This design was run with a modified .lib file in place of the original IHP SG13G2 PDK's. Gate delays, capacitances and power were changed (see the excerpt below), so these are not the results of the original IHP SG13G2. The PDK's .lef, .gds and wire RC files are unchanged.

===== config.mk =====
export PLATFORM = ihp-sg13g2
export DESIGN_NAME = fifo_traffic_gen
export DESIGN_NICKNAME = d
export VERILOG_FILES = /design/src/rtl/gen_pkg.sv /design/src/rtl/lfsr8.sv /design/src/rtl/fifo_traffic_gen.sv
export SDC_FILE = /design/constraint.sdc
export NUM_CORES = 1
export LEC_CHECK = 0
export ABC_AREA = 1
export BUFFER_PORTS_ARGS = -buffer_cell sg13g2_buf_2
export CORE_MARGIN = 20
export CORE_UTILIZATION = 51
export CTS_CLUSTER_DIAMETER = 50
export CTS_CLUSTER_SIZE = 7
export DETAILED_ROUTE_END_ITERATION = 6
export LIB_FILES = /design/modified/sg13g2_stdcell_typ_1p20V_25C.lib
export PLACE_DENSITY = 0.81
export SYNTH_ARGS = -nofsm -noshare
export SYNTH_HDL_FRONTEND = slang
export SYNTH_SLANG_ARGS = --single-unit

===== constraint.sdc =====
create_clock -name clk -period 0.8 [get_ports clk]
set_input_delay 0 -clock clk [delete_from_list [all_inputs] [get_ports clk]]
set_output_delay 0 -clock clk [all_outputs]
set_load 0.01 [all_outputs]

===== src/rtl/gen_pkg.sv =====
// Shared types and constants for the FIFO traffic generator.
package gen_pkg;

    // Run sequencing states.
    typedef enum logic [1:0] {
        IDLE  = 2'd0,
        RUN   = 2'd1,
        DRAIN = 2'd2,
        DONE  = 2'd3
    } state_t;

    // Fibonacci taps 8,6,5,4 expressed as a mask over q[7:0].
    localparam logic [7:0] LFSR_TAPS = 8'hB8;
    localparam logic [7:0] SEED_DEF  = 8'hA5;
    localparam logic [7:0] DXOR_DEF  = 8'h3C;

    // Feedback bit: XOR of the tapped register bits.
    function automatic logic lfsr_fb(input logic [7:0] q);
        return ^(q & LFSR_TAPS);
    endfunction

endpackage


===== src/rtl/lfsr8.sv =====
// 8-bit Fibonacci LFSR used to throttle pops while a run is active.
module lfsr8
    import gen_pkg::*;
(
    input  logic       clk,
    input  logic       rst,
    input  logic       adv,
    input  logic [7:0] seed,
    output logic [7:0] q
);

    // Load the seed on reset, shift in the feedback bit when advancing.
    always_ff @(posedge clk) begin
        if (!rst) begin
            q <= seed;
        end else if (adv) begin
            q <= {q[6:0], lfsr_fb(q)};
        end else begin
            q <= q;
        end
    end

endmodule


===== src/rtl/fifo_traffic_gen.sv =====
// Transmit-side stimulus source: pushes a numbered, scrambled packet stream
// into one FIFO, flags one magic packet with start, and drains the FIFO with
// a pseudo-random pop pattern.
module fifo_traffic_gen
    import gen_pkg::*;
#(
    parameter int         WIDTH = 8,
    parameter int         CNTW  = 16,
    parameter logic [7:0] SEED  = SEED_DEF,
    parameter logic [7:0] DXOR  = DXOR_DEF
) (
    input  logic             clk,
    input  logic             rst,
    input  logic             go,
    input  logic             abort,
    input  logic [CNTW-1:0]  num_pkts,
    input  logic [CNTW-1:0]  magic_idx,
    input  logic [3:0]       burst_len,
    input  logic             full,
    input  logic             empty,
    output logic             push,
    output logic             pop,
    output logic             start,
    output logic [WIDTH-1:0] data_out,
    output logic [WIDTH-1:0] magic_data,
    output logic [CNTW-1:0]  sent_cnt,
    output logic [CNTW-1:0]  popped_cnt,
    output logic             done,
    output logic             magic_miss
);

    localparam logic [WIDTH-1:0] DXOR_W = WIDTH'(DXOR);

    state_t            state_r;
    state_t            state_nx_s;
    logic [CNTW-1:0]   num_r;
    logic [CNTW-1:0]   magic_idx_r;
    logic [3:0]        burst_cnt_r;
    logic              gap_r;
    logic              seen_r;
    logic [WIDTH-1:0]  data_r;
    logic [7:0]        lfsr_q_s;
    logic              lfsr_adv_s;
    logic              go_acc_s;
    logic              burst_hit_s;
    logic [CNTW-1:0]   sent_inc_s;

    assign lfsr_adv_s  = (state_r == RUN) || (state_r == DRAIN);
    assign go_acc_s    = (state_r == IDLE) && go && !abort;
    assign burst_hit_s = (burst_len != 4'd0) && ((burst_cnt_r + 4'd1) == burst_len);
    assign sent_inc_s  = sent_cnt + CNTW'(1);

    // Push is held off (never dropped) while full; abort kills it immediately.
    assign push  = !abort && (state_r == RUN) && !full && (sent_cnt < num_r) && !gap_r;
    assign start = push && (sent_cnt == magic_idx_r);
    assign pop   = !abort && !empty &&
                   ((state_r == DRAIN) || ((state_r == RUN) && lfsr_q_s[0]));
    assign data_out = data_r;
    assign done     = (state_r == DONE);

    lfsr8 u_lfsr (
        .clk  (clk),
        .rst  (rst),
        .adv  (lfsr_adv_s),
        .seed (SEED),
        .q    (lfsr_q_s)
    );

    // Next-state logic; abort returns to IDLE from any state.
    always_comb begin
        state_nx_s = state_r;
        if (abort) begin
            state_nx_s = IDLE;
        end else begin
            case (state_r)
                IDLE: begin
                    if (go) begin
                        state_nx_s = (num_pkts != '0) ? RUN : DRAIN;
                    end else begin
                        state_nx_s = IDLE;
                    end
                end
                RUN: begin
                    if (sent_cnt == num_r) begin
                        state_nx_s = DRAIN;
                    end else begin
                        state_nx_s = RUN;
                    end
                end
                DRAIN: begin
                    if (empty && !pop) begin
                        state_nx_s = DONE;
                    end else begin
                        state_nx_s = DRAIN;
                    end
                end
                DONE:    state_nx_s = IDLE;
                default: state_nx_s = IDLE;
            endcase
        end
    end

    // State register.
    always_ff @(posedge clk) begin
        if (!rst) begin
            state_r <= IDLE;
        end else begin
            state_r <= state_nx_s;
        end
    end

    // Run parameters, counters, burst gap tracking and magic capture.
    always_ff @(posedge clk) begin
        if (!rst) begin
            num_r       <= '0;
            magic_idx_r <= '0;
            sent_cnt    <= '0;
            popped_cnt  <= '0;
            magic_miss  <= 1'b0;
            magic_data  <= '0;
            seen_r      <= 1'b0;
            data_r      <= '0;
            burst_cnt_r <= 4'd0;
            gap_r       <= 1'b0;
        end else if (go_acc_s) begin
            num_r       <= num_pkts;
            magic_idx_r <= magic_idx;
            sent_cnt    <= '0;
            popped_cnt  <= '0;
            magic_miss  <= 1'b0;
            magic_data  <= '0;
            seen_r      <= 1'b0;
            data_r      <= DXOR_W;
            burst_cnt_r <= 4'd0;
            gap_r       <= 1'b0;
        end else begin
            if (push) begin
                sent_cnt    <= sent_inc_s;
                data_r      <= sent_inc_s[WIDTH-1:0] ^ DXOR_W;
                burst_cnt_r <= burst_hit_s ? 4'd0 : (burst_cnt_r + 4'd1);
            end
            if (pop) begin
                popped_cnt <= popped_cnt + CNTW'(1);
            end
            if (start) begin
                seen_r     <= 1'b1;
                magic_data <= data_r;
            end
            if ((state_r == DRAIN) && (state_nx_s == DONE) && !seen_r) begin
                magic_miss <= 1'b1;
            end
            // One idle cycle follows each completed burst.
            gap_r <= push && burst_hit_s;
        end
    end

endmodule


===== ihp-sg13g2_excerpts/config.mk =====
# From ihp-sg13g2/config.mk (excerpt)
# The design's config.mk overrides what is set with ?=.
export DONT_USE_CELLS += \
sg13g2_lgcp_1 \
sg13g2_sighold \
sg13g2_slgcp_1 \
sg13g2_dfrbp_2
export MIN_ROUTING_LAYER    ?= Metal2
export MAX_ROUTING_LAYER    ?= Metal5

===== ihp-sg13g2_excerpts/tech.lef =====
# From ihp-sg13g2/lef/sg13g2_tech.lef (excerpt)
LAYER Metal1
  TYPE ROUTING ;
  DIRECTION HORIZONTAL ;
  PITCH 0.42 ;
  WIDTH 0.16 ;
END Metal1
LAYER Metal2
  TYPE ROUTING ;
  DIRECTION VERTICAL ;
  PITCH 0.48 ;
  WIDTH 0.20 ;
END Metal2
LAYER Metal3
  TYPE ROUTING ;
  DIRECTION HORIZONTAL ;
  PITCH 0.42 ;
  WIDTH 0.20 ;
END Metal3
LAYER Metal4
  TYPE ROUTING ;
  DIRECTION VERTICAL ;
  PITCH 0.48 ;
  WIDTH 0.20 ;
END Metal4
LAYER Metal5
  TYPE ROUTING ;
  DIRECTION HORIZONTAL ;
  PITCH 0.42 ;
  WIDTH 0.20 ;
END Metal5
# From ihp-sg13g2/lef/sg13g2_stdcell.lef (excerpt)
SITE CoreSite
  CLASS CORE ;
  SIZE 0.48 BY 3.78 ;
END CoreSite

===== ihp-sg13g2_excerpts/setRC.tcl =====
# From ihp-sg13g2/setRC.tcl (excerpt)
# kohm/um and pF/um, for estimates until the routed wires are extracted.
set_layer_rc -layer Metal2 -resistance 2.53519E-03 -capacitance 1.69121E-04
set_layer_rc -layer Metal3 -resistance 1.54329E-03 -capacitance 1.82832E-04
set_layer_rc -layer Metal4 -resistance 6.31424E-04 -capacitance 1.66454E-04
set_layer_rc -layer Metal5 -resistance 6.84051E-04 -capacitance 8.57431E-05
set_wire_rc -signal -resistance 2.07259E-03 -capacitance 1.73072E-04
set_wire_rc -clock -resistance 2.48603E-03 -capacitance 1.44812E-04

===== ihp-sg13g2_excerpts/modified/cells.lib =====
/* modified .lib: these are not the original PDK's values */
/* Excerpt of the modified library that the flow read. It holds, for a selection of cell families,
   the type with the most instances after synthesis of run 1. Some cells of the worst setup path
   after layout of run 1 are included. Delay tables are given for some arcs of that path, cut to the
   rows and columns near its slews and loads. The other tables are samples, cut to their first index
   points. Everything else is left out. */
/* /design/modified/sg13g2_stdcell_typ_1p20V_25C.lib (modified) */
library (sg13g2_stdcell_typ_1p20V_25C) {
  delay_model : table_lookup;
  capacitive_load_unit (1,pf);
  leakage_power_unit : "1pW";
  time_unit : "1ns";
  voltage_unit : "1V";
  nom_voltage : 1.2;
  power_lut_template (POWER_7x7ds1) {
    variable_1 : input_transition_time;
    variable_2 : total_output_net_capacitance;
  }
  lu_table_template (TIMING_DELAY_7x7ds1) {
    variable_1 : input_net_transition;
    variable_2 : total_output_net_capacitance;
  }
  power_lut_template (passive_POWER_7x1ds1) {
    variable_1 : input_transition_time;
  }
  cell (sg13g2_a21oi_1) {
    area : 9.072;
    cell_leakage_power : 121.346;
    pin (Y) {
      direction : "output";
      function : "!((A1*A2)+B1)";
      timing () {
        related_pin : "A1";
        timing_sense : negative_unate;
        timing_type : combinational;
        cell_rise (TIMING_DELAY_7x7ds1) {
          index_1 ("0.0186, 0.0966, 0.174");
          index_2 ("0.001, 0.0234, 0.039");
          values ( \
            "0.0272079, 0.103648, 0.155867", \
            "0.0421357, 0.122474, 0.174939", \
            "0.0503072, 0.138302, 0.191435" \
          );
        }
      }
    }
    pin (A1) {
      direction : "input";
      capacitance : 0.00262211;
      rise_capacitance : 0.00259775;
      fall_capacitance : 0.00264647;
    }
    pin (A2) {
      direction : "input";
      capacitance : 0.00265306;
      rise_capacitance : 0.00269336;
      fall_capacitance : 0.00261275;
    }
    pin (B1) {
      direction : "input";
      capacitance : 0.00250411;
      rise_capacitance : 0.00256546;
      fall_capacitance : 0.00244278;
    }
  }
  cell (sg13g2_and2_1) {
    area : 9.072;
    cell_leakage_power : 235.313;
    pin (X) {
      direction : "output";
      function : "(A*B)";
      timing () {
        related_pin : "A";
        timing_sense : positive_unate;
        timing_type : combinational;
        cell_rise (TIMING_DELAY_7x7ds1) {
          index_1 ("0.0186, 0.0966, 0.174");
          index_2 ("0.001, 0.0234, 0.039");
          values ( \
            "0.0483972, 0.0986099, 0.130513", \
            "0.0718957, 0.122819, 0.154667", \
            "0.087316, 0.138842, 0.170855" \
          );
        }
      }
    }
    pin (A) {
      direction : "input";
      capacitance : 0.00231373;
      rise_capacitance : 0.00231538;
      fall_capacitance : 0.00231207;
    }
    pin (B) {
      direction : "input";
      capacitance : 0.00230787;
      rise_capacitance : 0.00235644;
      fall_capacitance : 0.00225929;
    }
  }
  cell (sg13g2_buf_1) {
    area : 7.2576;
    cell_leakage_power : 191.952;
    pin (X) {
      direction : "output";
      function : "A";
      timing () {
        related_pin : "A";
        timing_sense : positive_unate;
        timing_type : combinational;
        cell_fall (TIMING_DELAY_7x7ds1) {
          index_1 ("0.0186, 0.0966, 0.174");
          index_2 ("0.001, 0.0234");
          values ( \
            "0.031619, 0.0647346", \
            "0.0512888, 0.0852816", \
            "0.0632526, 0.0980784" \
          );
        }
      }
    }
    pin (A) {
      direction : "input";
      capacitance : 0.00174281;
      rise_capacitance : 0.0017654;
      fall_capacitance : 0.00172022;
    }
  }
  cell (sg13g2_dfrbpq_1) {
    area : 48.9888;
    cell_leakage_power : 995.506;
    pin (Q) {
      direction : "output";
      function : "IQ";
    }
    pin (CLK) {
      direction : "input";
      capacitance : 0.00207726;
      rise_capacitance : 0.00222701;
      fall_capacitance : 0.00190255;
      internal_power () {
        rise_power (passive_POWER_7x1ds1) {
          index_1 ("0.0186, 0.0966");
          values ( \
            "0.00850604, 0.00820859" \
          );
        }
      }
    }
    pin (D) {
      direction : "input";
      capacitance : 0.00106471;
      rise_capacitance : 0.00105715;
      fall_capacitance : 0.00107229;
    }
    pin (RESET_B) {
      direction : "input";
      capacitance : 0.00381499;
      rise_capacitance : 0.00382244;
      fall_capacitance : 0.00380879;
    }
    ff (IQ,IQN) {
      clear : "RESET_B'";
      clocked_on : "CLK";
      next_state : "D";
    }
  }
  cell (sg13g2_dfrbpq_2) {
    area : 50.8032;
    pin (Q) {
      direction : "output";
      function : "IQ";
      timing () {
        related_pin : "CLK";
        timing_sense : non_unate;
        timing_type : rising_edge;
        cell_rise (TIMING_DELAY_7x7ds1) {
          index_1 ("0.0186, 0.0966, 0.174");
          index_2 ("0.001, 0.0468");
          values ( \
            "0.0904387, 0.129192", \
            "0.110715, 0.149464", \
            "0.124586, 0.163326" \
          );
        }
      }
    }
    pin (CLK) {
      direction : "input";
      capacitance : 0.00208429;
      rise_capacitance : 0.0022343;
      fall_capacitance : 0.00190928;
    }
    pin (D) {
      direction : "input";
      capacitance : 0.00106746;
      rise_capacitance : 0.00106;
      fall_capacitance : 0.00107493;
    }
    pin (RESET_B) {
      direction : "input";
      capacitance : 0.00384804;
      rise_capacitance : 0.00385581;
      fall_capacitance : 0.00384157;
    }
    ff (IQ,IQN) {
      clear : "RESET_B'";
      clocked_on : "CLK";
      next_state : "D";
    }
  }
  cell (sg13g2_inv_1) {
    area : 5.4432;
    cell_leakage_power : 81.9042;
    pin (Y) {
      direction : "output";
      function : "!(A)";
      internal_power () {
        related_pin : "A";
        rise_power (POWER_7x7ds1) {
          index_1 ("0.0186, 0.0966");
          index_2 ("0.001, 0.0234");
          values ( \
            "0.00151837, 0.00195253", \
            "0.00151792, 0.00171085" \
          );
        }
      }
    }
    pin (A) {
      direction : "input";
      capacitance : 0.00229396;
      rise_capacitance : 0.00233536;
      fall_capacitance : 0.00225257;
    }
  }
  cell (sg13g2_inv_2) {
    area : 7.2576;
    pin (Y) {
      direction : "output";
      function : "!(A)";
      timing () {
        related_pin : "A";
        timing_sense : negative_unate;
        timing_type : combinational;
        cell_fall (TIMING_DELAY_7x7ds1) {
          index_1 ("0.0186, 0.0966");
          index_2 ("0.001, 0.0468, 0.078");
          values ( \
            "0.0143613, 0.0594835, 0.0881095", \
            "0.028401, 0.0973167, 0.128683" \
          );
        }
      }
    }
    pin (A) {
      direction : "input";
      capacitance : 0.0045399;
      rise_capacitance : 0.00462112;
      fall_capacitance : 0.00445868;
    }
  }
  cell (sg13g2_nand2_1) {
    area : 7.2576;
    cell_leakage_power : 132.43;
    pin (Y) {
      direction : "output";
      function : "!(A*B)";
    }
    pin (A) {
      direction : "input";
      capacitance : 0.00271277;
      rise_capacitance : 0.00275198;
      fall_capacitance : 0.00267357;
    }
    pin (B) {
      direction : "input";
      capacitance : 0.00279943;
      rise_capacitance : 0.00291027;
      fall_capacitance : 0.00268859;
    }
  }
  cell (sg13g2_nand3_1) {
    area : 9.072;
    pin (Y) {
      direction : "output";
      function : "!(A*B*C)";
      timing () {
        related_pin : "C";
        timing_sense : negative_unate;
        timing_type : combinational;
        cell_fall (TIMING_DELAY_7x7ds1) {
          index_1 ("0.0186, 0.0966");
          index_2 ("0.001, 0.0234");
          values ( \
            "0.051436, 0.173262", \
            "0.0746036, 0.201387" \
          );
        }
      }
    }
    pin (A) {
      direction : "input";
      capacitance : 0.00270698;
      rise_capacitance : 0.0027408;
      fall_capacitance : 0.00267317;
    }
    pin (B) {
      direction : "input";
      capacitance : 0.00282892;
      rise_capacitance : 0.00292802;
      fall_capacitance : 0.00272983;
    }
    pin (C) {
      direction : "input";
      capacitance : 0.00280042;
      rise_capacitance : 0.00291423;
      fall_capacitance : 0.0026866;
    }
  }
  cell (sg13g2_nor2_1) {
    area : 7.2576;
    cell_leakage_power : 94.5328;
    pin (Y) {
      direction : "output";
      function : "!(A+B)";
      internal_power () {
        related_pin : "B";
        rise_power (POWER_7x7ds1) {
          index_1 ("0.0186, 0.0966");
          index_2 ("0.001, 0.0234, 0.039");
          values ( \
            "0.00143851, 0.00170757, 0.00170918", \
            "0.00138479, 0.00154445, 0.00156732" \
          );
        }
      }
    }
    pin (A) {
      direction : "input";
      capacitance : 0.00294946;
      rise_capacitance : 0.00292181;
      fall_capacitance : 0.0029771;
    }
    pin (B) {
      direction : "input";
      capacitance : 0.00283149;
      rise_capacitance : 0.00290299;
      fall_capacitance : 0.00275998;
    }
  }
  cell (sg13g2_nor2_2) {
    area : 10.8864;
    pin (Y) {
      direction : "output";
      function : "!(A+B)";
      timing () {
        related_pin : "B";
        timing_sense : negative_unate;
        timing_type : combinational;
        cell_fall (TIMING_DELAY_7x7ds1) {
          index_1 ("0.0186, 0.0966");
          index_2 ("0.001, 0.0234");
          values ( \
            "0.0122494, 0.0295184", \
            "0.0239526, 0.0539709" \
          );
        }
      }
    }
    pin (A) {
      direction : "input";
      capacitance : 0.00562922;
      rise_capacitance : 0.00558487;
      fall_capacitance : 0.00567357;
    }
    pin (B) {
      direction : "input";
      capacitance : 0.00543619;
      rise_capacitance : 0.00557859;
      fall_capacitance : 0.00529378;
    }
  }
  cell (sg13g2_o21ai_1) {
    area : 9.072;
    cell_leakage_power : 230.485;
    pin (Y) {
      direction : "output";
      function : "!((A1+A2)*B1)";
      timing () {
        related_pin : "A1";
        timing_sense : negative_unate;
        timing_type : combinational;
        cell_rise (TIMING_DELAY_7x7ds1) {
          index_1 ("0.0186, 0.0966, 0.174");
          index_2 ("0.001, 0.0234");
          values ( \
            "0.0588205, 0.196792", \
            "0.0839065, 0.225308", \
            "0.100218, 0.249713" \
          );
        }
      }
    }
    pin (A1) {
      direction : "input";
      capacitance : 0.00266352;
      rise_capacitance : 0.0027367;
      fall_capacitance : 0.00259035;
    }
    pin (A2) {
      direction : "input";
      capacitance : 0.00263907;
      rise_capacitance : 0.00278676;
      fall_capacitance : 0.00249139;
    }
    pin (B1) {
      direction : "input";
      capacitance : 0.00253561;
      rise_capacitance : 0.0026067;
      fall_capacitance : 0.00246452;
    }
  }
  cell (sg13g2_tiehi) {
    area : 7.2576;
    cell_leakage_power : 124.842;
    pin (L_HI) {
      direction : "output";
      function : "1";
    }
  }
  cell (sg13g2_xnor2_1) {
    area : 14.5152;
    cell_leakage_power : 278.517;
    pin (Y) {
      direction : "output";
      function : "!(A^B)";
      timing () {
        related_pin : "A";
        timing_sense : non_unate;
        timing_type : combinational;
        cell_rise (TIMING_DELAY_7x7ds1) {
          index_1 ("0.0186, 0.0966, 0.174");
          index_2 ("0.001, 0.0234, 0.039");
          values ( \
            "0.0533082, 0.182687, 0.27082", \
            "0.080299, 0.214211, 0.302701", \
            "0.0970663, 0.24144, 0.330694" \
          );
        }
      }
    }
    pin (A) {
      direction : "input";
      capacitance : 0.00460987;
      rise_capacitance : 0.00463708;
      fall_capacitance : 0.00458265;
    }
    pin (B) {
      direction : "input";
      capacitance : 0.00417241;
      rise_capacitance : 0.00418988;
      fall_capacitance : 0.00415495;
    }
  }
}

(results with the modified .lib)
## Yosys cells after proc, flatten, opt, wreduce, memory -nomap -nowiden

Cells that the tools add are included.

- Output and inout bits: 53
- Register bits: 97
- Logic and storage cells: 64
- Input port bits: 42

- Mux-type cells: 9
- Order comparisons: 1
- Reduce and logical (&&, ||, !) cells: 29
- $add $sub $neg: 3
- Equal/unequal tests: 7
- Bitwise logic cells: 2

Operator list:

| kind | count |
|---|---|
| adder 16 x 1 -> 16 bit, second input constant | 2 |
| equality test 16 bit | 2 |
| < comparator 16 bit | 1 |
| nonzero test 16 bit | 1 |
| logical AND 1 bit | 15 |
| two-way mux 6 bit | 2 |
| two-way mux 2 bit | 4 |
| case mux 2 bit (4 select lines) | 1 |
| parity 8 bit | 1 |
| equality test 2 bit, second input constant | 3 |
| logical NOT 1 bit | 6 |
| adder 4 x 1 -> 4 bit, second input constant | 1 |
| equality test 4 bit | 1 |
| two-way mux 4 bit | 1 |
| inverter 4 bit | 1 |
| nonzero test 4 bit | 1 |
| equality test 2 x 1 -> 1 bit, second input constant | 1 |
| logical NOT 2 bit | 1 |
| logical OR 1 bit | 2 |
| nonzero test 2 bit | 1 |
| OR reduction 2 bit | 1 |
| two-way mux 1 bit | 1 |
| inverter 1 bit | 1 |

## Longest topological paths before layout

Gate-level depths: netlist of run 1.

- Depth in word-level cells: 12
- Gate-level depth with buffers: 17
- Gate-level depth less buffers: 15

## Hierarchy

A second synthesis of run 1 with hierarchy kept.

- Cell total of the unflattened synthesis: 640
- Area, all modules: 9309.1 um^2

By module, submodules not included:

| module | sequential area each (um^2) | cells each | area an instance (um^2) | times used |
|---|---|---|---|---|
| fifo_traffic_gen | 4164.0 | 588 | 8540.1 | 1 |
| lfsr8 | 391.9 | 52 | 769.0 | 1 |

## Worst setup path after synthesis of run 1

Ideal clock, no wire load.

- Kind: register to register
- From: reg popped_cnt[0]
- To: reg popped_cnt[15]
- Data arrival time: 0.727 ns
- Slack: 0.008 ns
- Stages on the path, launching flop included: 11
- Data required time: 0.735 ns
- Setup time: 0.065 ns
- Cells stage by stage: dfrbpq_1 > nand2_1 > nor3_1 > inv_1 > nor4_2 > nand2_1 > nor4_2 > nand2_2 > nor3_2 > a21oi_1 > nor3_1

- Word-level cells in the longest chain between the ends: 1

RTL lines:

| element | line | RTL |
|---|---|---|
| start, declared | fifo_traffic_gen.sv:27 | `output logic [CNTW-1:0] popped_cnt,` |
| start signal, assigned | fifo_traffic_gen.sv:143 | `popped_cnt <= popped_cnt + CNTW'(1);` |
| adder 16 x 1 -> 16 bit | fifo_traffic_gen.sv:143 |  |

No other way between the ends.
A chain may end at the register's enable or synchronous reset.

## Final worst setup path of run 1

- From: reg sent_cnt[0]
- To: reg sent_cnt[12]

- Word-level cells in the longest chain between the ends: 3
- Elaborated cells between the ends (all ways): 4
- Classes of those cells: 1 x add/sub; 1 x order compare; 2 x reduce/logical

RTL lines:

| element | line | RTL |
|---|---|---|
| start, declared | fifo_traffic_gen.sv:26 | `output logic [CNTW-1:0] sent_cnt,` |
| start signal, assigned | fifo_traffic_gen.sv:138 | `sent_cnt <= sent_inc_s;` |
| < comparator 16 bit | fifo_traffic_gen.sv:54 | `assign push = !abort && (state_r == RUN) && !full && (sent_cnt < num_r) && !gap_r;` |
| logical AND 1 bit (2 in series) | fifo_traffic_gen.sv:54 |  |

Parallel ways exist; a longest one is shown, timed or not.

## Cells and area after synthesis of run 1, for the excerpt's cell types

Instances and area:

| library cell | count | area (um^2) |
|---|---|---|
| nor2_1 | 173 | 1255.6 |
| dfrbpq_1 | 93 | 4556.0 |
| inv_1 | 81 | 440.9 |
| a21oi_1 | 26 | 235.9 |
| buf_1 | 26 | 188.7 |
| nand2_1 | 13 | 94.3 |
| xnor2_1 | 10 | 145.2 |
| nor2_2 | 8 | 87.1 |
| inv_2 | 7 | 50.8 |
| nand3_1 | 4 | 36.3 |
| o21ai_1 | 4 | 36.3 |
| and2_1 | 2 | 18.1 |
| tiehi | 1 | 7.3 |
| other types (19) | 180 | 1968.1 |
| all cells | 628 | 9120.5 |

## Worst setup path after layout of run 1, arc by arc

Loads are pin plus wire capacitance. Wire resistance can move a delay away from a plain table lookup.

- Kind: register to register
- Clock arrival at the launching flip-flop: 0.1687 ns

Arcs:

| library cell | pins | edges | wire delay to the input (ns) | input transition (ns) | fanout | load (pF) | cell delay (ns) |
|---|---|---|---|---|---|---|---|
| dfrbpq_2 | CLK -> Q | rise -> rise | 0.0000 | 0.0201 | 4 | 0.0203 | 0.1071 |
| nand3_1 | C -> Y | rise -> fall | 0.0002 | 0.0288 | 1 | 0.0088 | 0.0972 |
| buf_2 | A -> X | fall -> fall | 0.0002 | 0.0844 | 2 | 0.0161 | 0.0672 |
| nor2_2 | A -> Y | fall -> rise | 0.0003 | 0.0229 | 2 | 0.0121 | 0.0458 |
| inv_2 | A -> Y | rise -> fall | 0.0002 | 0.0426 | 2 | 0.0097 | 0.0286 |
| nor3_2 | C -> Y | fall -> rise | 0.0001 | 0.0201 | 3 | 0.0134 | 0.0637 |
| nand4_1 | A -> Y | rise -> fall | 0.0002 | 0.0722 | 1 | 0.0110 | 0.1415 |
| nor3_2 | A -> Y | fall -> rise | 0.0002 | 0.1392 | 4 | 0.0288 | 0.1428 |
| nand2_2 | A -> Y | rise -> fall | 0.0009 | 0.1309 | 2 | 0.0145 | 0.0833 |
| buf_1 | A -> X | fall -> fall | 0.0003 | 0.0633 | 1 | 0.0077 | 0.0529 |
| inv_2 | A -> Y | fall -> rise | 0.0001 | 0.0204 | 2 | 0.0128 | 0.0294 |
| nor2_2 | B -> Y | rise -> fall | 0.0002 | 0.0268 | 1 | 0.0062 | 0.0178 |
| nor3_2 | C -> Y | fall -> rise | 0.0001 | 0.0155 | 1 | 0.0028 | 0.0333 |

- Data arrival time: 1.0822 ns
- Data required time: 0.9027 ns
- Slack: -0.1795 ns

(results with the modified .lib)
==> flow_summary.ini, run 1 <==
[clock_network]
cts_buffer_depth = 2
cts_root_buf = buf_4
cts_buffers = 17
h-tree-depth = 4
clkLatencyLatePin_ns = 0.17
clkTransAtPathRegs_ns = 0.02
cts.sinks = 93
cts_tree = done

[timing]
max_freq_mhz = 1020
worst_slack_ns = -0.180
setup_violations = 42
period_share_pct = 122
finalMaxSlewViolations = 0
tightest_slew_ns = 0.160
relSlewSlack_pct = 93.6
fin_skew_ns = 0.00652
rsz0062_at_grt = yes
finalCriticalPeriod_ns = 0.980
fanout_violations = 1
timing.final.hold_violations = 0

[final_layout]
nets = 1004
final_cell_mix = 149 x nor2_1, 108 x buf_2, 108 x buf_1
layout_commonest_cell = nor2_1
fillers = 733
layout-area-overhead-vs-synth_pct = 39.9
register_area_mm2 = 0.00458
final_layout_size_suffix_gt1_share_pct = 26.5
insertedDiodeCount = 0
stdcell_count = 963
multi_input_area_mm2 = 0.00400

[drt]
via_count = 5218
metal4WireLength_um = 1560
vias_per_cell = 5.42
drtIter0Drc = 333
drtPass1Iterations = 5
ant_nets = 0
wl_um = 22300
wl_metal2_um = 12100
post_drt_wl_per_cell_um = 23.2
dr_wl_metal3_um = 8700
top_layer = Metal4
drc = 0

[die]
n_tap_cell = 0
floorplan.die_area_mm2 = 0.0302
ioPinCount = 95
die_y_um = 174
coreArea_mm2 = 0.0171
row_count = 34
initial_core_util_pct = 53.2
die_x_um = 174

[placement]
dp_slack_ns = -0.0923
io_buffers = 94
placed_cells = 865
hpwlAfterDp_um = 15500
gp_congestion = 0.571

[power_and_ir_drop]
switching_share_pct = 18.4
combPwrFrac_pct = 9.3
p_switching_uw = 1520
peakVddDrop_uv = 8870
seq_power_share_pct = 61.7
intPower_uw = 6720
p_leak_uw = 0.695
power_density_mw_per_mm2 = 645
power_frac_clock_pct = 29.0

[synthesis]
synth_ff_type = dfrbpq_1
synth.avg_cell_area_um2 = 14.5
syn_inst = 628
synth.area.top_cells = dfrbpq_1 50%, nor2_1 14%, nor3_1 9.0%
synth_top_area_share_pct = 50.0
ys_ff_latch = 93
ys_seq_area_share_pct = 50.0
yosysWarnings = 1
synth_area_mm2 = 0.00912
synth.distinct_cells = 32
yosysTopAreaCell = dfrbpq_1

[worst_setup_path]
cp_num_buf_inv = 4
worstPathArrival_ns = 1.08
cp_max_fo = 4
critical-path-top-delay-family = simple AND/OR/NAND/NOR gates
path_cells = nand3_1, buf_2, nor2_2, inv_2, nor3_2, nand4_1, nor3_2, nand2_2, buf_1, inv_2, nor2_2, nor3_2
cp_slowest_stage_delay_ns = 0.14
critPathKind = register to register
endpoint_kind = register
critical-path-slowest-cell = nand4_1
cp_common_cell = nor3_2
timing.critical_path.required_ns = 0.90
cp-start-kind = register

[status]
status = finished with violations
violations = max-fanout violations, negative setup slack

[grt]
grt_pass1_wl_um = 32900
grt_pass1_vias = 5133
grt_overflow = 0
grt_start_max_net_pins = 17
grt_use_total_pct = 9.36
antenna_found_initial = 0

[run]
cap_violations = 0

[min_path]
hold_path_class = input port to register
## state kept, by name, summed over array words and instances (netlist names)
| register | flops |
|---|---|
| popped_cnt | 16 |
| sent_cnt | 16 |
| magic_miss | 1 |
| burst_cnt_r | 4 |
| magic_idx_r | 16 |
| u_lfsr.q | 8 |
| magic_data | 8 |
| gap_r | 1 |
| num_r | 16 |
| state_r | 2 |
| seen_r | 1 |
| data_out | 4 |
## cells in the mapped netlist, drive strengths merged (9+ instances only)
cell type and n:
nor4 14, a21oi 27, dfrbpq 93, xnor2 10, xor2 9, a22oi 13, nor2 181, nor2b 17
nand2 19, buf 38, inv 90, nor3 96
## metrics by stage
stage	cell area, um2	setup TNS [ns]	util [%]	total power, uW	hold WS [ns]
after floorplan	9790	0	-	5420	0.0643
after global placement	10900	-0.669	63.7	5640	0.0972
after detailed placement	10900	-1.15	63.7	5670	0.0997
after CTS	12300	-0.898	71.5	8190	0.0108
after global routing	12800	-5.57	74.4	8520	0.0297
final	12800	-3.84	74.4	8240	0.0189
## worst min-delay path, stage by stage
cell and delay, ns:
buf_2 0.04, xnor2_1 0.06, nand2_1 0.05, nor3_1 0.03
## final cells by class
type                       count  area share, %
sequential                    93           35.9
clock inverter                 3          0.128
timing repair buffer         261           20.1
multi-input combinational    406           31.3
tie                           93           5.29
inverter                      90           4.26
clock buffer                  17           3.07
## final timing paths
kind / start / to / slack, ns / cells past startpoint
worst max register to register: sent_cnt[0]$_SDFFE_PP0P_ / sent_cnt[12]$_SDFFE_PP0P_ / -0.18 / 12
worst max-delay path: sent_cnt[0]$_SDFFE_PP0P_ / sent_cnt[12]$_SDFFE_PP0P_ / -0.18 / 12
worst min register to register: magic_miss$_SDFFE_PP0P_ / magic_miss$_SDFFE_PP0P_ / 0.15 / 2
worst min-delay path: burst_len[3] / gap_r$_SDFF_PP0_ / 0.02 / 4
## power groups by stage
stage	clock [uW]	sequential (uW)	combinational, uW
final	2390	5080	766
after global routing	2580	5090	847
after CTS	2420	5070	691
after detailed placement	0	5100	571
after global placement	0	5090	548
after floorplan	0	5070	354
## kinds of logic (layout without fill, tap and decap cells)
group	Yosys count	count (layout)	synth area share, %
and+or+nand+nor	340	340	32.0
buffers and inverters	128	371	9.81
DFF	93	93	50.0
AOI/OAI and AO/OA	47	47	5.17
xor gates and xnor gates	19	19	3.02
other	1	93	0.0796
## what timing repair did
item	in CTS	in global routing
endpoints found under the setup margin	37	44
cloned	0	0
setup buffers	36	18
gates resized for setup	36	78
endpoints found under the hold margin	35	0
pin swaps	19	32
hold buffers	34	0
## metal layers
layer   global-route usage (%)  up-vias
Metal2                    25.1     2319
Metal1                       -     2646
Metal5                       0        -
Metal4                       0        0
Metal3                    13.7      253
No activity file was read; power rests on OpenSTA's default activity.
==> run 2: changes to the inputs <==
--- a/config.mk
+++ b/config.mk
@@ -7,6 +7,7 @@
 export LEC_CHECK = 0
 export ABC_AREA = 1
 export BUFFER_PORTS_ARGS = -buffer_cell sg13g2_buf_2
+export CORE_ASPECT_RATIO = 1.75
 export CORE_MARGIN = 20
 export CORE_UTILIZATION = 51
 export CTS_CLUSTER_DIAMETER = 50
(results with the modified .lib)
==> run 2 against run 1 <==
The flow still finishes with violations (max-fanout violations, negative setup slack). Non-clock buffer count grew 29. Sequential share of layout area is 2.1 points lower. Utilization increased by 2.8 points. Critical path type unchanged. Highest routed layer is now Metal5.
==> flow_summary.ini, run 2 (same netlist as run 1, synthesis figures left out) <==
[clock_network]
cts_buffers = 17
clkLatencyLatePin_ns = 0.15
cts_root_buf = buf_8
cts_buffer_depth = 2
cts_tree = done
clkTransAtPathRegs_ns = 0.01
cts.sinks = 93
h-tree-depth = 4

[drt]
drtPass1Iterations = 4
vias_per_cell = 5.45
post_drt_wl_per_cell_um = 23.1
drc = 0
wl_um = 22900
ant_nets = 0
wl_metal2_um = 13500
metal4WireLength_um = 1480
drtIter0Drc = 349
dr_wl_metal3_um = 7920
via_count = 5411

[worst_setup_path]
cp_max_fo = 7
cp_slowest_stage_delay_ns = 0.11
endpoint_kind = register
worstPathArrival_ns = 1.00
cp-start-kind = register
path_cells = buf_2, nor2b_2, nor3_2, nand3_1, nor2b_1, buf_1, nor2b_2, nor3_2, inv_2, nor2_2, inv_4, buf_2, buf_8, nor3_2, a21oi_2, inv_2, a21oi_2
cp_common_cell = nor3_2
timing.critical_path.required_ns = 0.88
critPathKind = register to register
critical-path-slowest-cell = dfrbpq_2

[power_and_ir_drop]
power_density_mw_per_mm2 = 721
power_uw = 9760
peakVddDrop_uv = 8820
p_leak_uw = 0.673

[final_layout]
insertedDiodeCount = 0
layout-area-overhead-vs-synth_pct = 48.3
nets = 1033
fillers = 723
final_cell_mix = 143 x nor2_1, 128 x buf_1, 114 x buf_2
final_layout_size_suffix_gt1_share_pct = 27.9
layout_commonest_cell = nor2_1
utilization_pct = 77.2

[run]
cap_violations = 0

[grt]
grt_pass1_vias = 5071
grt_pass1_wl_um = 33500
antenna_found_initial = 0
grt_overflow = 0
grt_start_max_net_pins = 17
grt_use_total_pct = 9.80

[timing]
timing.final.hold_violations = 0
finalMaxSlewViolations = 0
fin_skew_ns = 0.00556
tightest_slew_ns = 0.174
worst_slack_ns = -0.121
setup_violations = 44
relSlewSlack_pct = 93.0
max_freq_mhz = 1090
fanout_violations = 1
finalCriticalPeriod_ns = 0.921
period_share_pct = 115
rsz0062_at_grt = yes

[die]
die_y_um = 217
initial_core_util_pct = 52.0
n_tap_cell = 0
coreArea_mm2 = 0.0175
floorplan.die_area_mm2 = 0.0306
die_x_um = 141
row_count = 46
ioPinCount = 95

[placement]
gp_congestion = 0.551
io_buffers = 94
hpwlAfterDp_um = 16300
dp_slack_ns = -0.130

[min_path]
hold_path_class = input port to register

[status]
violations = max-fanout violations, negative setup slack
status = finished with violations
[run 2: metrics by stage]
stage / setup TNS, ns / area [um2] / instances / hold WS [ns]
CTS: -0.630 / 13000 / 983 / 0.00233
global route: -5.24 / 13500 / 992 / 0.00696
floorplan: 0 / 9790 / 720 / 0.0643
global placement: -0.735 / 11200 / 896 / 0.102
detailed placement: -2.51 / 11200 / 896 / 0.103
finish: -2.33 / 13500 / 992 / 0.0109
[run 2: power by group]
part | internal (uW) | switching, uW | total (uW)
clock | 2740 | 1140 | 3890
combinational | 347 | 448 | 795
sequential | 5000 | 76.4 | 5080
[run 2: worst paths after layout]
check                                          startpoint                     endpoint  slack (ns)  cells after the start
worst max-delay path            sent_cnt[14]$_SDFFE_PP0P_     data_out[2]$_SDFFE_PN0P_       -0.12                     17
worst min-delay path                         magic_idx[1]  magic_idx_r[1]$_SDFFE_PN0P_        0.01                      4
worst max register to register  sent_cnt[14]$_SDFFE_PP0P_     data_out[2]$_SDFFE_PN0P_       -0.12                     17
worst min register to register    magic_miss$_SDFFE_PP0P_      magic_miss$_SDFFE_PP0P_        0.16                      2
[run 2: critical path, delay by kind of cell (launching register included)]
kind,cells,cell delay [ns]
AOI/OAI and AO/OA,2,0.09
DFF,1,0.11
and+or+nand+nor,8,0.37
buffers and inverters,7,0.29
[run 2: cell type report]
class | count | area [um2] | area share [%]
inverters | 90 | 532 | 3.93
clock inverters | 3 | 16.3 | 0.121
flip-flops and latches | 93 | 4570 | 33.8
clock buffers | 17 | 749 | 5.54
multi-input cells | 406 | 4090 | 30.3
repair buffers | 290 | 2890 | 21.4
tie cells | 93 | 675 | 4.99
[run 2: layer usage]
| layer | share of wire (%) | track usage (%) | vias to the layer above |
|---|---|---|---|
| Metal5 | 0.026 | 0 | - |
| Metal4 | 6.5 | 0.615 | 2 |
| Metal2 | 59 | 28.5 | 2462 |
| Metal1 | - | - | 2718 |
| Metal3 | 35 | 12.1 | 229 |
[run 2: what timing repair did]
action	4_1_cts	5_1_grt
resized for setup	61	75
setup endpoints to repair	42	50
pin swaps	16	27
setup buffers	38	21
hold endpoints to repair	31	0
hold buffers	31	0
==> run 3: changes to the inputs <==
--- a/config.mk
+++ b/config.mk
@@ -10,11 +10,13 @@
 export CORE_ASPECT_RATIO = 1.75
 export CORE_MARGIN = 20
 export CORE_UTILIZATION = 51
+export CTS_BUF_LIST = sg13g2_buf_4 sg13g2_buf_8 sg13g2_buf_16
 export CTS_CLUSTER_DIAMETER = 50
 export CTS_CLUSTER_SIZE = 7
 export DETAILED_ROUTE_END_ITERATION = 6
 export LIB_FILES = /design/modified/sg13g2_stdcell_typ_1p20V_25C.lib
-export PLACE_DENSITY = 0.81
+export PLACE_DENSITY_LB_ADDON = 0.3
+export REMOVE_ABC_BUFFERS = 1
 export SYNTH_ARGS = -nofsm -noshare
 export SYNTH_HDL_FRONTEND = slang
 export SYNTH_SLANG_ARGS = --single-unit
(results with the modified .lib)
==> run 3 against run 2 <==
The run still ends with max-fanout violations, negative setup slack unresolved. Sequential share of layout area increased by 0.87 points. Via count down 8.1%. Register-to-register slack better by 0.08 ns. Utilization decreased by 1.7 points. Worst setup slack improved by 0.083 ns. Die area unchanged. Sequential power is essentially flat. Clock skew decreased by 0.0018 ns. Critical path type unchanged.
==> flow_summary.ini, run 3 (same netlist as run 1, synthesis figures left out) <==
[min_path]
hold_path_class = input port to register

[final_layout]
final_cell_area_mm2 = 0.0132
layout_commonest_cell = nor2_1
final_layout_size_suffix_gt1_share_pct = 27.6
multi_input_area_mm2 = 0.00401
nets = 1008
layout-area-overhead-vs-synth_pct = 45.0
utilization_pct = 75.4
insertedDiodeCount = 0
register_area_mm2 = 0.00458
fillers = 736
final_cell_mix = 154 x nor2_1, 111 x buf_2, 107 x buf_1

[power_and_ir_drop]
peakVddDrop_uv = 6570
p_leak_uw = 0.706
power_density_mw_per_mm2 = 738
power_uw = 9760

[die]
initial_core_util_pct = 52.0
ioPinCount = 95
coreArea_mm2 = 0.0175
n_tap_cell = 0
floorplan.die_area_mm2 = 0.0306
die_y_um = 217
die_x_um = 141
row_count = 46

[timing]
fanout_violations = 1
worst_slack_ns = -0.0378
finalMaxSlewViolations = 0
rsz0062_at_grt = yes
max_freq_mhz = 1190
timing.final.hold_violations = 0
setup_violations = 28
period_share_pct = 105
finalCriticalPeriod_ns = 0.838
setup_tns_ns = -0.597
fin_skew_ns = 0.00372
tightest_slew_ns = 0.146
relSlewSlack_pct = 94.2

[status]
violations = max-fanout violations, negative setup slack
status = finished with violations

[drt]
vias_per_cell = 5.14
drtIter0Drc = 320
drc = 0
wl_um = 20600
drtPass1Iterations = 5
ant_nets = 0
via_count = 4973
post_drt_wl_per_cell_um = 21.3

[worst_setup_path]
cp_num_buf_inv = 2
critical-path-slowest-cell = nand4_1
cp_max_fo = 5
worstPathArrival_ns = 0.92
path_cells = nand3_1, buf_2, nor2_2, inv_2, nor3_2, nand4_1, nor3_2, nand2_2, nor2_2, nor2_1, nor3_1
timing.critical_path.required_ns = 0.88
critical-path-top-delay-family = simple AND/OR/NAND/NOR gates
endpoint_kind = register
cp_slowest_stage_delay_ns = 0.14
cp-start-kind = register
critPathKind = register to register

[grt]
grt_start_max_net_pins = 17
grt_pass1_vias = 4897
grt_pass1_wl_um = 31400
grt_overflow = 0
antenna_found_initial = 0
grt_use_total_pct = 9.09

[clock_network]
h-tree-depth = 4
cts_buffer_depth = 2
cts_buffers = 17
cts_tree = done
clkTransAtPathRegs_ns = 0.01
cts.sinks = 93
cts_root_buf = buf_8
clkLatencyLatePin_ns = 0.15

[placement]
place_area_mm2 = 0.0111
hpwlAfterDp_um = 15400
gp_congestion = 0.556
io_buffers = 94

[run]
cap_violations = 0
-- run 3: changes by cell type in the layout (fill, tap and decap cells not counted), moves of 3 or more --
cell / before / now
dfrbpq_1: 85 / 79
nor2_1: 143 / 154
buf_8: 17 / 14
buf_1: 128 / 107
inv_1: 78 / 71
nor3_2: 36 / 25
nor2_2: 38 / 27
dfrbpq_2: 8 / 14
inv_2: 11 / 17
buf_2: 114 / 111
nor3_1: 60 / 71
-- run 3: worst paths after layout --
kind	startpoint	to	slack (ns)	cells after the start
worst max-delay path	sent_cnt[0]$_SDFFE_PP0P_	sent_cnt[14]$_SDFFE_PP0P_	-0.04	11
worst min-delay path	rst	state_r[0]$_SDFF_PN0_	0.03	3
worst max register to register	sent_cnt[0]$_SDFFE_PP0P_	sent_cnt[14]$_SDFFE_PP0P_	-0.04	11
worst min register to register	magic_miss$_SDFFE_PP0P_	magic_miss$_SDFFE_PP0P_	0.15	2
-- run 3: layout make-up --
class | count | area share [%]
multi-input combinational | 406 | 30.3
tie | 93 | 5.10
clock buffer | 17 | 5.67
inverter | 90 | 4.14
timing repair buffer | 265 | 20.0
clock inverter | 3 | 0.124
sequential | 93 | 34.7
-- run 3: timing repair --
item | CTS | global route
hold endpoints to repair | 35 | 0
endpoints found under the setup margin | 35 | 49
setup buffers | 15 | 18
pin swaps | 20 | 28
hold buffers | 33 | 0
resized for setup | 53 | 72
-- run 3: worst min-delay path, stage by stage --
cell	delay, ns
buf_2	0.03
inv_1	0.09
nor2b_1	0.03
-- run 3: routing by layer --
| metal | wire (um) | up-vias | global-route usage [%] |
|---|---|---|---|
| Metal1 | - | 2658 | - |
| Metal2 | 12300 | 2172 | 26.1 |
| Metal3 | 7290 | 141 | 11.7 |
| Metal4 | 992 | 2 | 0.300 |
| Metal5 | 4 | - | 0 |
-- run 3: per-stage QoR --
stage / setup WS (ns) / instances / hold WS (ns)
finish: -0.0378 / 967 / 0.0308
global route: -0.108 / 967 / 0.0176
CTS: -0.0253 / 955 / 0.0127
detailed placement: -0.0537 / 891 / 0.0996
global placement: -0.0190 / 891 / 0.0962
floorplan: -0.314 / 682 / 0.0317
-- run 3: power breakdown --
group	switching [uW]	internal, uW
Combinational	428	346
Sequential	69.4	5000
Clock	1170	2740
